`config.mk`:
```
export PLATFORM = ihp-sg13g2
export DESIGN_NAME = interp
export DESIGN_NICKNAME = d
export VERILOG_FILES = /design/src/rtl/interp_pkg.sv /design/src/rtl/interp_avg.sv /design/src/rtl/interp.sv
export SDC_FILE = /design/constraint.sdc
export NUM_CORES = 1
export LEC_CHECK = 0
export CAP_MARGIN = 40
export CORE_MARGIN = 20
export CORE_UTILIZATION = 25
export CTS_CLUSTER_SIZE = 5
export DETAILED_ROUTE_END_ITERATION = 8
export DONT_BUFFER_PORTS = 1
export SLEW_MARGIN = 10
export SYNTH_ARGS = -nofsm -noshare
export SYNTH_HDL_FRONTEND = slang
export SYNTH_HIERARCHICAL = 1
export SYNTH_SLANG_ARGS = --single-unit
```
`constraint.sdc`:
```
create_clock -name CLK -period 1.3 [get_ports CLK]
set_input_delay 0.065 -clock CLK [delete_from_list [all_inputs] [get_ports CLK]]
set_output_delay 0.065 -clock CLK [all_outputs]
set_load 0.02 [all_outputs]
```
`src/rtl/interp_pkg.sv`:
```
// Shared types and constants for the 1:2 linear-interpolating upsampler.
package interp_pkg;

  localparam int WIDTH_DEF = 8;

  typedef enum logic [1:0] {
    EMPTY = 2'd0,
    MID   = 2'd1,
    SAMP  = 2'd2
  } state_t;

endpackage

```
`src/rtl/interp_avg.sv`:
```
// Combinational mean of two unsigned samples, floor rounding by default.
// Defining INTERP_ROUND_EN switches to round-half-up.
module interp_avg
  import interp_pkg::*;
#(
  parameter int WIDTH = WIDTH_DEF
) (
  input  logic [WIDTH-1:0] x0,
  input  logic [WIDTH-1:0] x1,
  output logic [WIDTH-1:0] mean
);

  // The extra carry bit keeps the sum from wrapping before the halving shift.
  logic [WIDTH:0] sum;

`ifdef INTERP_ROUND_EN
  assign sum = {1'b0, x0} + {1'b0, x1} + {{WIDTH{1'b0}}, 1'b1};
`else
  assign sum = {1'b0, x0} + {1'b0, x1};
`endif

  assign mean = WIDTH'(sum >> 1);

endmodule

```
`src/rtl/interp.sv`:
```
// 1:2 linear-interpolating upsampler: each accepted sample x[n] yields the
// midpoint with x[n-1] followed by x[n]. Optional macro: INTERP_ROUND_EN.
module interp
  import interp_pkg::*;
#(
  parameter int WIDTH = WIDTH_DEF
) (
  input  logic             CLK,
  input  logic             RSTN,
  input  logic [WIDTH-1:0] a,
  input  logic             in_valid,
  output logic             in_ready,
  output logic [WIDTH-1:0] out,
  output logic             out_valid,
  input  logic             out_ready
);

  state_t           state;
  state_t           state_next;
  logic [WIDTH-1:0] prev;
  logic [WIDTH-1:0] cur;
  logic [WIDTH-1:0] mid;
  logic             accept;

  interp_avg #(.WIDTH(WIDTH)) u_avg (
    .x0   (prev),
    .x1   (cur),
    .mean (mid)
  );

  assign accept = in_valid & in_ready;

  always_ff @(posedge CLK or negedge RSTN) begin
    if (!RSTN) begin
      state <= EMPTY;
    end else begin
      state <= state_next;
    end
  end

  always_ff @(posedge CLK or negedge RSTN) begin
    if (!RSTN) begin
      prev <= '0;
      cur  <= '0;
    end else if (accept) begin
      prev <= cur;
      cur  <= a;
    end
  end

  // Samples only move on accept, which never happens while an output stalls.
  always_comb begin
    state_next = state;
    in_ready   = 1'b0;
    out_valid  = 1'b0;
    out        = '0;
    case (state)
      EMPTY: begin
        in_ready = 1'b1;
        if (in_valid) begin
          state_next = MID;
        end
      end
      MID: begin
        out_valid = 1'b1;
        out       = mid;
        if (out_ready) begin
          state_next = SAMP;
        end
      end
      SAMP: begin
        out_valid = 1'b1;
        out       = cur;
        in_ready  = out_ready;
        if (out_ready) begin
          state_next = in_valid ? MID : EMPTY;
        end
      end
      default: begin
        state_next = EMPTY;
      end
    endcase
  end

endmodule

```
==> flow_metrics.env, run 1 <==
export IMPL_ys_seq_area_share_pct=41.9
export IMPL_max_freq_mhz=695
export IMPL_cp_buffers_inverters=2
export IMPL_slowest_delay_ns=0.19
export IMPL_drive_above_1_share_pct=16.9
export IMPL_place_inst=139
export IMPL_nNetsFinal=172
export IMPL_fin_skew_ns=0.00272
export IMPL_setup_slack_ns=-0.139
export IMPL_die_h_um=132
export IMPL_grt_pass1_vias=962
export IMPL_worst_pin_slew_ns=0.247
export IMPL_fin_crit_sh_pct=111
export IMPL_cp_arrival_ns=1.37
export IMPL_start_util_pct=26.5
export IMPL_wl_per_cell_um=24.2
export IMPL_synthesis_area_mm2=0.00210
export IMPL_min_delay_start="a[3]"
export IMPL_ys_ff_latch=18
export IMPL_drv_fanout=0
export IMPL_synth_ff_type="dfrbpq_1"
export IMPL_stdcell_area_mm2=0.00241
export IMPL_max_slew_margin_pct=90.1
export IMPL_rows=23
export IMPL_numPortBuffers=0
export IMPL_multi_input_area_mm2=0.00115
export IMPL_die_area_mm2=0.0174
export IMPL_crit_start="prev[1]"
export IMPL_critical_path_top_delay_family="compound AO/OA/AOI/OAI gates"
export IMPL_clk_latency_ns=0.18
export IMPL_synth_fp_nets=140
export IMPL_syn_area_per_cell_um2=16.4
export IMPL_wl_mm=3.88
export IMPL_num_antenna_cells=0
export IMPL_placed_area_mm2=0.00218
export IMPL_synth_cell_types=23
export IMPL_cts_clk_slew_worst_paths_ns=0.04
export IMPL_path_class="reg2out"
export IMPL_pre_cts_ws_ns=0.0694
export IMPL_cp_max_fo=4
export IMPL_yosysWarnings=4
export IMPL_dp_final_hpwl_mm=2.91
export IMPL_grt_max_degree=19
export IMPL_die_w_um=132
export IMPL_cts_root_buffer="buf_4"
export IMPL_first_pass_iters=4
export IMPL_end_kind="output pin"
export IMPL_io_pins=22
export IMPL_slowest_stage="dfrbpq_2"
export IMPL_syn_inst=128
export IMPL_worst_r2r_startpoint="state[1]"
export IMPL_setup_viol=5
export IMPL_clock_path_buffers=2
export IMPL_cts_sinks=18
export IMPL_min_path_type="in2reg"
export IMPL_cts_tree="done"
export IMPL_grt_overflow=0
export IMPL_period_needed_ns=1.44
export IMPL_grt_pass1_wl_mm=5.86
export IMPL_cts_max_level=2
export IMPL_cp_data_required_time_ns=1.24
export IMPL_drc_errors=0
export IMPL_fill_cells=531
export IMPL_drt_iter0_drc=30
export IMPL_fin_setup_tns_ns=-0.481
export IMPL_core_area_mm2=0.00793
export IMPL_cp_cell_sequence="a22oi_1 > nor3_2 > o21ai_1 > buf_2 > a21oi_2 > o21ai_1 > xnor2_1 > a22oi_1 > inv_2"
export IMPL_seq_area_um2=887
export IMPL_viasPerCell=6.13
export IMPL_slew_viol_final=0
export IMPL_gp_congestion=0.491
export IMPL_fin_cells=160
export IMPL_taps=0
export IMPL_hold_viol=0
export IMPL_status="complete, but fails checks"
export IMPL_synthToLayoutAreaGrowth_pct=14.7
export IMPL_antenna_found_initial=0
export IMPL_num_vias=981
export IMPL_critPathLaunchType="register"
export IMPL_cap_violations=0
export IMPL_rsz0062_at_grt="yes"
export IMPL_cts_buffers=5
export IMPL_track_usage_pct=3.07
export IMPL_ant_nets=0
export IMPL_violations="setup timing"
kinds of logic (layout without fill, tap and decap cells):
kind of cell / count (synthesis) / after routing / synth area share [%]
muxes: 16 / 16 / 13.8
buffers and inverters: 12 / 44 / 3.97
xor gates and xnor gates: 14 / 14 / 9.66
DFF: 18 / 18 / 41.9
and+or+nand+nor: 42 / 42 / 18.1
AOI/OAI and AO/OA: 26 / 26 / 12.6
cell usage after synthesis (2+ instances only):
cell / count / area, um2
nand3_1: 8 / 72.6
xor2_1: 4 / 58.1
a22oi_1: 11 / 119
xnor2_1: 10 / 145
dfrbpq_1: 18 / 882
or2_1: 4 / 36.3
mux2_1: 16 / 290
a21oi_1: 5 / 45.4
nand2_1: 5 / 36.3
o21ai_1: 8 / 72.6
inv_1: 11 / 59.9
nor3_2: 3 / 49.0
nor2b_1: 2 / 18.1
nor3_1: 2 / 18.1
and2_1: 3 / 27.2
nor2_1: 11 / 79.8
sequential cells by signal (all words and copies together) (netlist names):
register and flops:
prev 8, cur 8, state 2
what timing repair did:
action,4_1_cts,5_1_grt
endpoints found under the setup margin,5,5
resized for setup,6,5
hold buffers,1,2
pin swaps,5,6
hold endpoints to repair,18,2
setup buffers,3,6
stage by stage:
step           util, %  hold WS, ns
5_1_grt           30.5     0.000954
6_report          30.5      0.00635
4_1_cts           29.1     0.000436
3_3_place_gp      27.4        0.172
2_1_floorplan        -        0.162
3_5_place_dp      27.4        0.172
area by class of cell:
cell class	instances	share of cell area, %
clock buffers	5	3.01
clock inverters	2	0.451
inverters	11	2.85
multi-input cells	98	47.6
flip-flops and latches	18	36.7
repair buffers	26	9.39
routing by layer:
layer / part of all wire (%) / routed length (um) / vias up / GRT usage [%]
Metal5: 0 / 0 / - / 0
Metal4: 2.1 / 83 / 0 / 0
Metal3: 48 / 1850 / 18 / 5.14
Metal2: 50 / 1950 / 437 / 7.42
Metal1: - / - / 526 / -
final timing paths:
path,endpoint,slack [ns],cells past startpoint
worst max-delay path,out[4],-0.14,9
worst min-delay path,cur[3],0.006,1
worst max register to register,prev[5],0.29,4
worst min register to register,state[1],0.33,2
max in group asynchronous,cur[1],0.31,3
min in group asynchronous,state[0],0.44,1
cell usage in the layout, fill, tap and decap left out, drive strengths merged:
cell type / instances
nor3: 5
buf: 28
inv: 13
nand2: 5
nor2b: 3
xnor2: 10
or2: 4
a22oi: 11
a21o: 1
nor2: 11
dfrbpq: 18
dlygate4sd3: 3
a21oi: 6
nand2b: 1
nand3: 8
and2: 4
mux2: 16
xor2: 4
o21ai: 8
nand4: 1
Power of run 1 is not shown: default switching activity piles up to over one toggle a cycle in this logic, so the estimate is an artifact.
==> inputs of run 2 (changes only) <==
--- a/config.mk
+++ b/config.mk
@@ -5,6 +5,7 @@
 export SDC_FILE = /design/constraint.sdc
 export NUM_CORES = 1
 export LEC_CHECK = 0
+export ABC_AREA = 1
 export CAP_MARGIN = 40
 export CORE_MARGIN = 20
 export CORE_UTILIZATION = 25
==> flow_metrics.env, run 2 <==
export IMPL_status="complete, but fails checks"
export IMPL_violations="setup timing"
export IMPL_rr_endpoint="cur[3]"
export IMPL_drc_errors=0
export IMPL_cp_arrival_ns=1.38
export IMPL_drive_above_1_share_pct=22.4
export IMPL_grt_pass1_wl_mm=6.34
export IMPL_numPortBuffers=0
export IMPL_max_slew_margin_pct=87.5
export IMPL_drt_iter0_drc=52
export IMPL_power_density_mw_per_mm2=872
export IMPL_synth_cell_types=19
export IMPL_hold_viol=0
export IMPL_path_class="reg2out"
export IMPL_cts_buffers=5
export IMPL_crit_top_cell="nand2_2"
export IMPL_start_util_pct=26.5
export IMPL_fin_skew_ns=0.00284
export IMPL_grt_pass1_vias=1011
export IMPL_cp_cell_sequence="nand2_2 > o21ai_1 > nand2_1 > nand2_2 > nand2_2 > nand2_2 > nand2_2 > nand2_2 > nand2_2 > nand2_2 > nand2_2 > nand2_2 > nand2_2 > nand2_2 > inv_2 > o21ai_1 > buf_2"
export IMPL_io_pins=22
export IMPL_dp_final_hpwl_mm=3.04
export IMPL_peakVddDrop_mv=8.16
export IMPL_taps=0
export IMPL_reg2reg_setup_slack_ns=0.36
export IMPL_clk_latency_ns=0.19
export IMPL_first_pass_iters=4
export IMPL_fin_setup_tns_ns=-0.431
export IMPL_antenna_found_initial=0
export IMPL_setup_slack_ns=-0.149
export IMPL_reg_top3="cur (8), prev (8), state (2)"
export IMPL_cts_sinks=18
export IMPL_synthTopCellsByCount="nand2_1 (44), nand2_2 (20), dfrbpq_1 (18)"
export IMPL_yosysWarnings=4
export IMPL_final_common_cell="nand2_1"
export IMPL_synth_top_area_cell="dfrbpq_1"
export IMPL_track_usage_pct=3.43
export IMPL_slowest_stage="dfrbpq_2"
export IMPL_min_path_type="in2reg"
export IMPL_cp_max_fo=2
export IMPL_period_needed_ns=1.45
export IMPL_grt_max_degree=19
export IMPL_critPathLaunchType="register"
export IMPL_slew_viol_final=0
export IMPL_wl_per_cell_um=22.9
export IMPL_synth_ff_type="dfrbpq_1"
export IMPL_gp_congestion=0.482
export IMPL_rows=23
export IMPL_layout_cells_most_common_list="nand2_1 (40), buf_1 (28), nand2_2 (24), nand4_1 (16), dfrbpq_1 (15)"
export IMPL_slowest_delay_ns=0.19
export IMPL_p_leak_nw=344
export IMPL_setup_viol=4
export IMPL_min_to="prev[5]"
export IMPL_hold_ws_ns=0.000980
export IMPL_die_h_um=132
export IMPL_num_vias=1073
export IMPL_syn_inst=148
export IMPL_die_w_um=132
export IMPL_viasPerCell=5.59
export IMPL_syn_area_per_cell_um2=14.3
export IMPL_clock_path_buffers=2
export IMPL_ant_nets=0
export IMPL_wl_mm=4.39
export IMPL_worst_pin_slew_ns=0.313
export IMPL_cp_data_required_time_ns=1.24
export IMPL_worst_r2r_startpoint="state[1]"
export IMPL_nNetsFinal=204
export IMPL_drv_fanout=0
export IMPL_cts_max_level=2
export IMPL_max_freq_mhz=690
export IMPL_num_antenna_cells=0
export IMPL_synth_area_leaders="dfrbpq_1 (42%), nand2_1 (15%), nand2_2 (10%), nand4_1 (8.2%), xor2_1 (7.6%)"
export IMPL_cap_violations=0
export IMPL_ys_ff_latch=18
export IMPL_synthToLayoutAreaGrowth_pct=20.4
export IMPL_end_kind="output pin"
export IMPL_fin_crit_sh_pct=111
export IMPL_grt_overflow=0
export IMPL_cts_clk_slew_worst_paths_ns=0.04
export IMPL_core_area_mm2=0.00797
export IMPL_ys_seq_area_share_pct=41.7
export IMPL_synth_most_common_cell="nand2_1"
export IMPL_ff2ff_path_depth=5
export IMPL_die_area_mm2=0.0174
export IMPL_p_total_mw=2.22
export IMPL_synth_top_area_share_pct=41.7
export IMPL_rsz0062_at_grt="yes"
export IMPL_cts_root_buffer="buf_4"
export IMPL_fill_cells=573
export IMPL_cts_tree="done"
export IMPL_synthesis_area_mm2=0.00211
export IMPL_synth_fp_nets=160
export IMPL_hold_depth=2
export IMPL_min_delay_start="in_valid"
-- run 2: final cells by class --
type                            instances  area (um2)  share of cell area, %
Multi-Input combinational cell        111        1070                   42.2
Sequential cell                        18         887                   34.9
Timing Repair Buffer                   44         428                   16.8
Clock buffer                            5        72.6                   2.85
Inverter                               12        72.6                   2.85
Clock inverter                          2        10.9                  0.428
-- run 2: where the power goes --
part	internal (mW)	switching, mW
Clock	0.146	0.129
Sequential	0.978	0.0984
Combinational	0.369	0.498
-- run 2: worst max-delay path by stage --
| stage | to | start | slack (ns) |
|---|---|---|---|
| CTS | out[6] | cur[0] | -0.15 |
| floorplan | out[7] | cur[0] | 0.06 |
| detailed placement | out[6] | cur[0] | 0.02 |
| global placement | out[6] | cur[0] | 0.03 |
| global route | out[6] | cur[0] | -0.28 |
| finish | out[6] | cur[0] | -0.15 |
-- run 2: repair_timing --
action / in CTS / in global routing
pin swaps: 5 / 6
hold buffers: 11 / 0
setup buffers: 7 / 2
gates resized for setup: 3 / 8
hold endpoints to repair: 33 / 0
setup endpoints to repair: 4 / 6
-- run 2: metrics by stage --
| stage | area [um2] | util [%] | setup WS (ns) | std cells |
|---|---|---|---|---|
| after floorplan | 2110 | - | 0.0619 | 148 |
| final | 2550 | 31.9 | -0.149 | 192 |
| after detailed placement | 2160 | 27.1 | 0.0174 | 161 |
| after CTS | 2480 | 31.1 | -0.154 | 186 |
| after global placement | 2160 | 27.1 | 0.0339 | 161 |
| after global routing | 2550 | 31.9 | -0.277 | 192 |
-- run 2: cell families after synthesis --
logic type / after synthesis / share of synthesized area [%]
and+or+nand+nor: 87 / 36.7
xor gates and xnor gates: 12 / 8.24
buffers and inverters: 19 / 8.15
DFF: 18 / 41.7
AOI/OAI and AO/OA: 12 / 5.15
-- run 2: per-layer routing --
layer / global-route usage (%) / wire length [um] / vias up / part of all wire [%]
Metal1: - / - / 582 / -
Metal2: 9.88 / 2510 / 459 / 57
Metal3: 4.53 / 1740 / 32 / 40
Metal4: 0 / 149 / 0 / 3.4
Metal5: 0 / 0 / - / 0
-- run 2: critical path: cells and delay by family (launching register included) --
| family | cells | cell delay [ns] |
|---|---|---|
| and+or+nand+nor | 13 | 0.65 |
| buffers and inverters | 2 | 0.15 |
| DFF | 1 | 0.19 |
| AOI/OAI and AO/OA | 2 | 0.19 |
Power figures use the tool's default switching activity.
==> inputs of run 3 (changes only) <==
--- a/config.mk
+++ b/config.mk
@@ -12,6 +12,7 @@
 export CTS_CLUSTER_SIZE = 5
 export DETAILED_ROUTE_END_ITERATION = 8
 export DONT_BUFFER_PORTS = 1
+export REMOVE_ABC_BUFFERS = 1
 export SLEW_MARGIN = 10
 export SYNTH_ARGS = -nofsm -noshare
 export SYNTH_HDL_FRONTEND = slang
==> flow_metrics.env, run 3 (same netlist as run 2, synthesis figures left out) <==
export IMPL_drv_fanout=0
export IMPL_drt_iter0_drc=3
export IMPL_hold_viol=0
export IMPL_fin_cells=199
export IMPL_start_util_pct=26.5
export IMPL_slew_viol_final=0
export IMPL_ant_nets=0
export IMPL_peakVddDrop_mv=8.71
export IMPL_num_antenna_cells=0
export IMPL_cts_clk_slew_worst_paths_ns=0.04
export IMPL_period_needed_ns=1.45
export IMPL_cp_data_required_time_ns=1.24
export IMPL_setup_slack_ns=-0.153
export IMPL_p_leak_nw=343
export IMPL_critical_path_top_delay_family="simple AND/OR/NAND/NOR gates"
export IMPL_wl_per_cell_um=21.1
export IMPL_crit_top_cell="nand2_2"
export IMPL_die_area_mm2=0.0174
export IMPL_grt_pass1_vias=1068
export IMPL_reg_top3="cur (8), prev (8), state (2)"
export IMPL_slowest_delay_ns=0.19
export IMPL_clk_latency_ns=0.19
export IMPL_die_h_um=132
export IMPL_pre_cts_ws_ns=-0.00190
export IMPL_hold_ws_ns=0.0821
export IMPL_cts_max_level=2
export IMPL_drc_errors=0
export IMPL_cap_violations=0
export IMPL_io_pins=22
export IMPL_final_common_cell="nand2_1"
export IMPL_cts_root_buffer="buf_4"
export IMPL_first_pass_iters=2
export IMPL_clock_path_buffers=2
export IMPL_core_area_mm2=0.00797
export IMPL_min_path_type="in2reg"
export IMPL_p_total_mw=2.23
export IMPL_cp_max_fo=2
export IMPL_gp_congestion=0.488
export IMPL_layout_cells_most_common_list="nand2_1 (40), buf_1 (31), nand2_2 (24), nand4_1 (16)"
export IMPL_cp_cell_sequence="nand2_2 > o21ai_1 > nand2_1 > nand2_2 > nand2_2 > nand2_2 > nand2_2 > nand2_2 > nand2_2 > nand2_2 > nand2_2 > nand2_2 > nand2_2 > nand2_2 > inv_2 > o21ai_1 > buf_2"
export IMPL_detailroute_wirelength_metal4_um=11
export IMPL_power_density_mw_per_mm2=852
export IMPL_dp_final_hpwl_mm=2.81
export IMPL_antenna_found_initial=0
export IMPL_critPathLaunchType="register"
export IMPL_fin_crit_sh_pct=112
export IMPL_top_layer_used="Metal4"
export IMPL_grt_overflow=0
export IMPL_grt_pass1_wl_mm=6.57
export IMPL_rows=23
export IMPL_taps=0
export IMPL_drive_above_1_share_pct=23.6
export IMPL_slowest_stage="dfrbpq_2"
export IMPL_place_inst=159
export IMPL_numPortBuffers=0
export IMPL_track_usage_pct=3.42
export IMPL_setup_viol=4
export IMPL_metal2_length_mm=2.30
export IMPL_max_slew_margin_pct=87.7
export IMPL_cp_buffers_inverters=2
export IMPL_synthToLayoutAreaGrowth_pct=24.0
export IMPL_cp_arrival_ns=1.39
export IMPL_path_class="reg2out"
export IMPL_num_vias=1045
export IMPL_end_kind="output pin"
export IMPL_worst_pin_slew_ns=0.309
export IMPL_status="complete, but fails checks"
export IMPL_max_freq_mhz=688
export IMPL_viasPerCell=5.25
export IMPL_cts_buffers=5
export IMPL_rsz0062_at_grt="yes"
export IMPL_wl_mm=4.20
export IMPL_fin_skew_ns=0.00204
export IMPL_violations="setup timing"
export IMPL_cts_tree="done"
export IMPL_cts_sinks=18
export IMPL_grt_max_degree=19
export IMPL_nNetsFinal=211
export IMPL_wl_metal3_mm=1.89
export IMPL_die_w_um=132
==> run 3: final cells by class <==
type                    count  area [um2]
clock buffers               5        72.6
clock inverters             2        10.9
fillers                   550        5350
inverters                  12        72.6
multi-input cells         111        1070
flip-flops and latches     18         891
repair buffers             51         501
==> run 3: report_power, final <==
part / total, mW / switching, mW / internal, mW
clock: 0.277 / 0.131 / 0.146
sequential: 1.08 / 0.101 / 0.983
combinational: 0.874 / 0.486 / 0.388
total: 2.23 / 0.718 / 1.52
==> run 3: repair_timing <==
action                     in CTS  in global routing
resized for setup               4                 11
hold buffers                   13                  0
setup endpoints to repair       4                  9
hold endpoints to repair       35                  0
pin swaps                       6                  7
setup buffers                  23                  4
==> run 3: worst paths after layout <==
check	cells past startpoint	slack, ns	start	to
min in group asynchronous	2	0.47	RSTN	prev[6]
hold reg to reg	2	0.31	prev[1]	prev[1]
hold / removal	3	0.08	in_valid	prev[6]
max in group asynchronous	3	0.52	RSTN	cur[0]
setup / recovery	17	-0.15	cur[0]	out[7]
setup reg to reg	6	0.08	state[1]	cur[5]
==> run 3: per-layer routing <==
layer   GRT usage [%]  up-vias
Metal5              0        -
Metal4              0        0
Metal3           5.38        2
Metal2           8.72      450
Metal1              -      593
==> run 3: worst register-to-register path: cells and delay by family (launching register included) <==
family | cells | stage delay, ns
AND/OR/NAND/NOR | 3 | 0.19
buffers and inverters | 3 | 0.72
flip-flops | 1 | 0.19
==> run 3: through the flow <==
stage               area, um2  setup TNS [ns]  utilization [%]
finish                   2620          -0.451             32.9
floorplan                2010               0                -
detailed placement       2150        -0.00190             26.9
CTS                      2620          -0.847             32.8
global placement         2150               0             26.9
global route             2620           -1.41             32.9
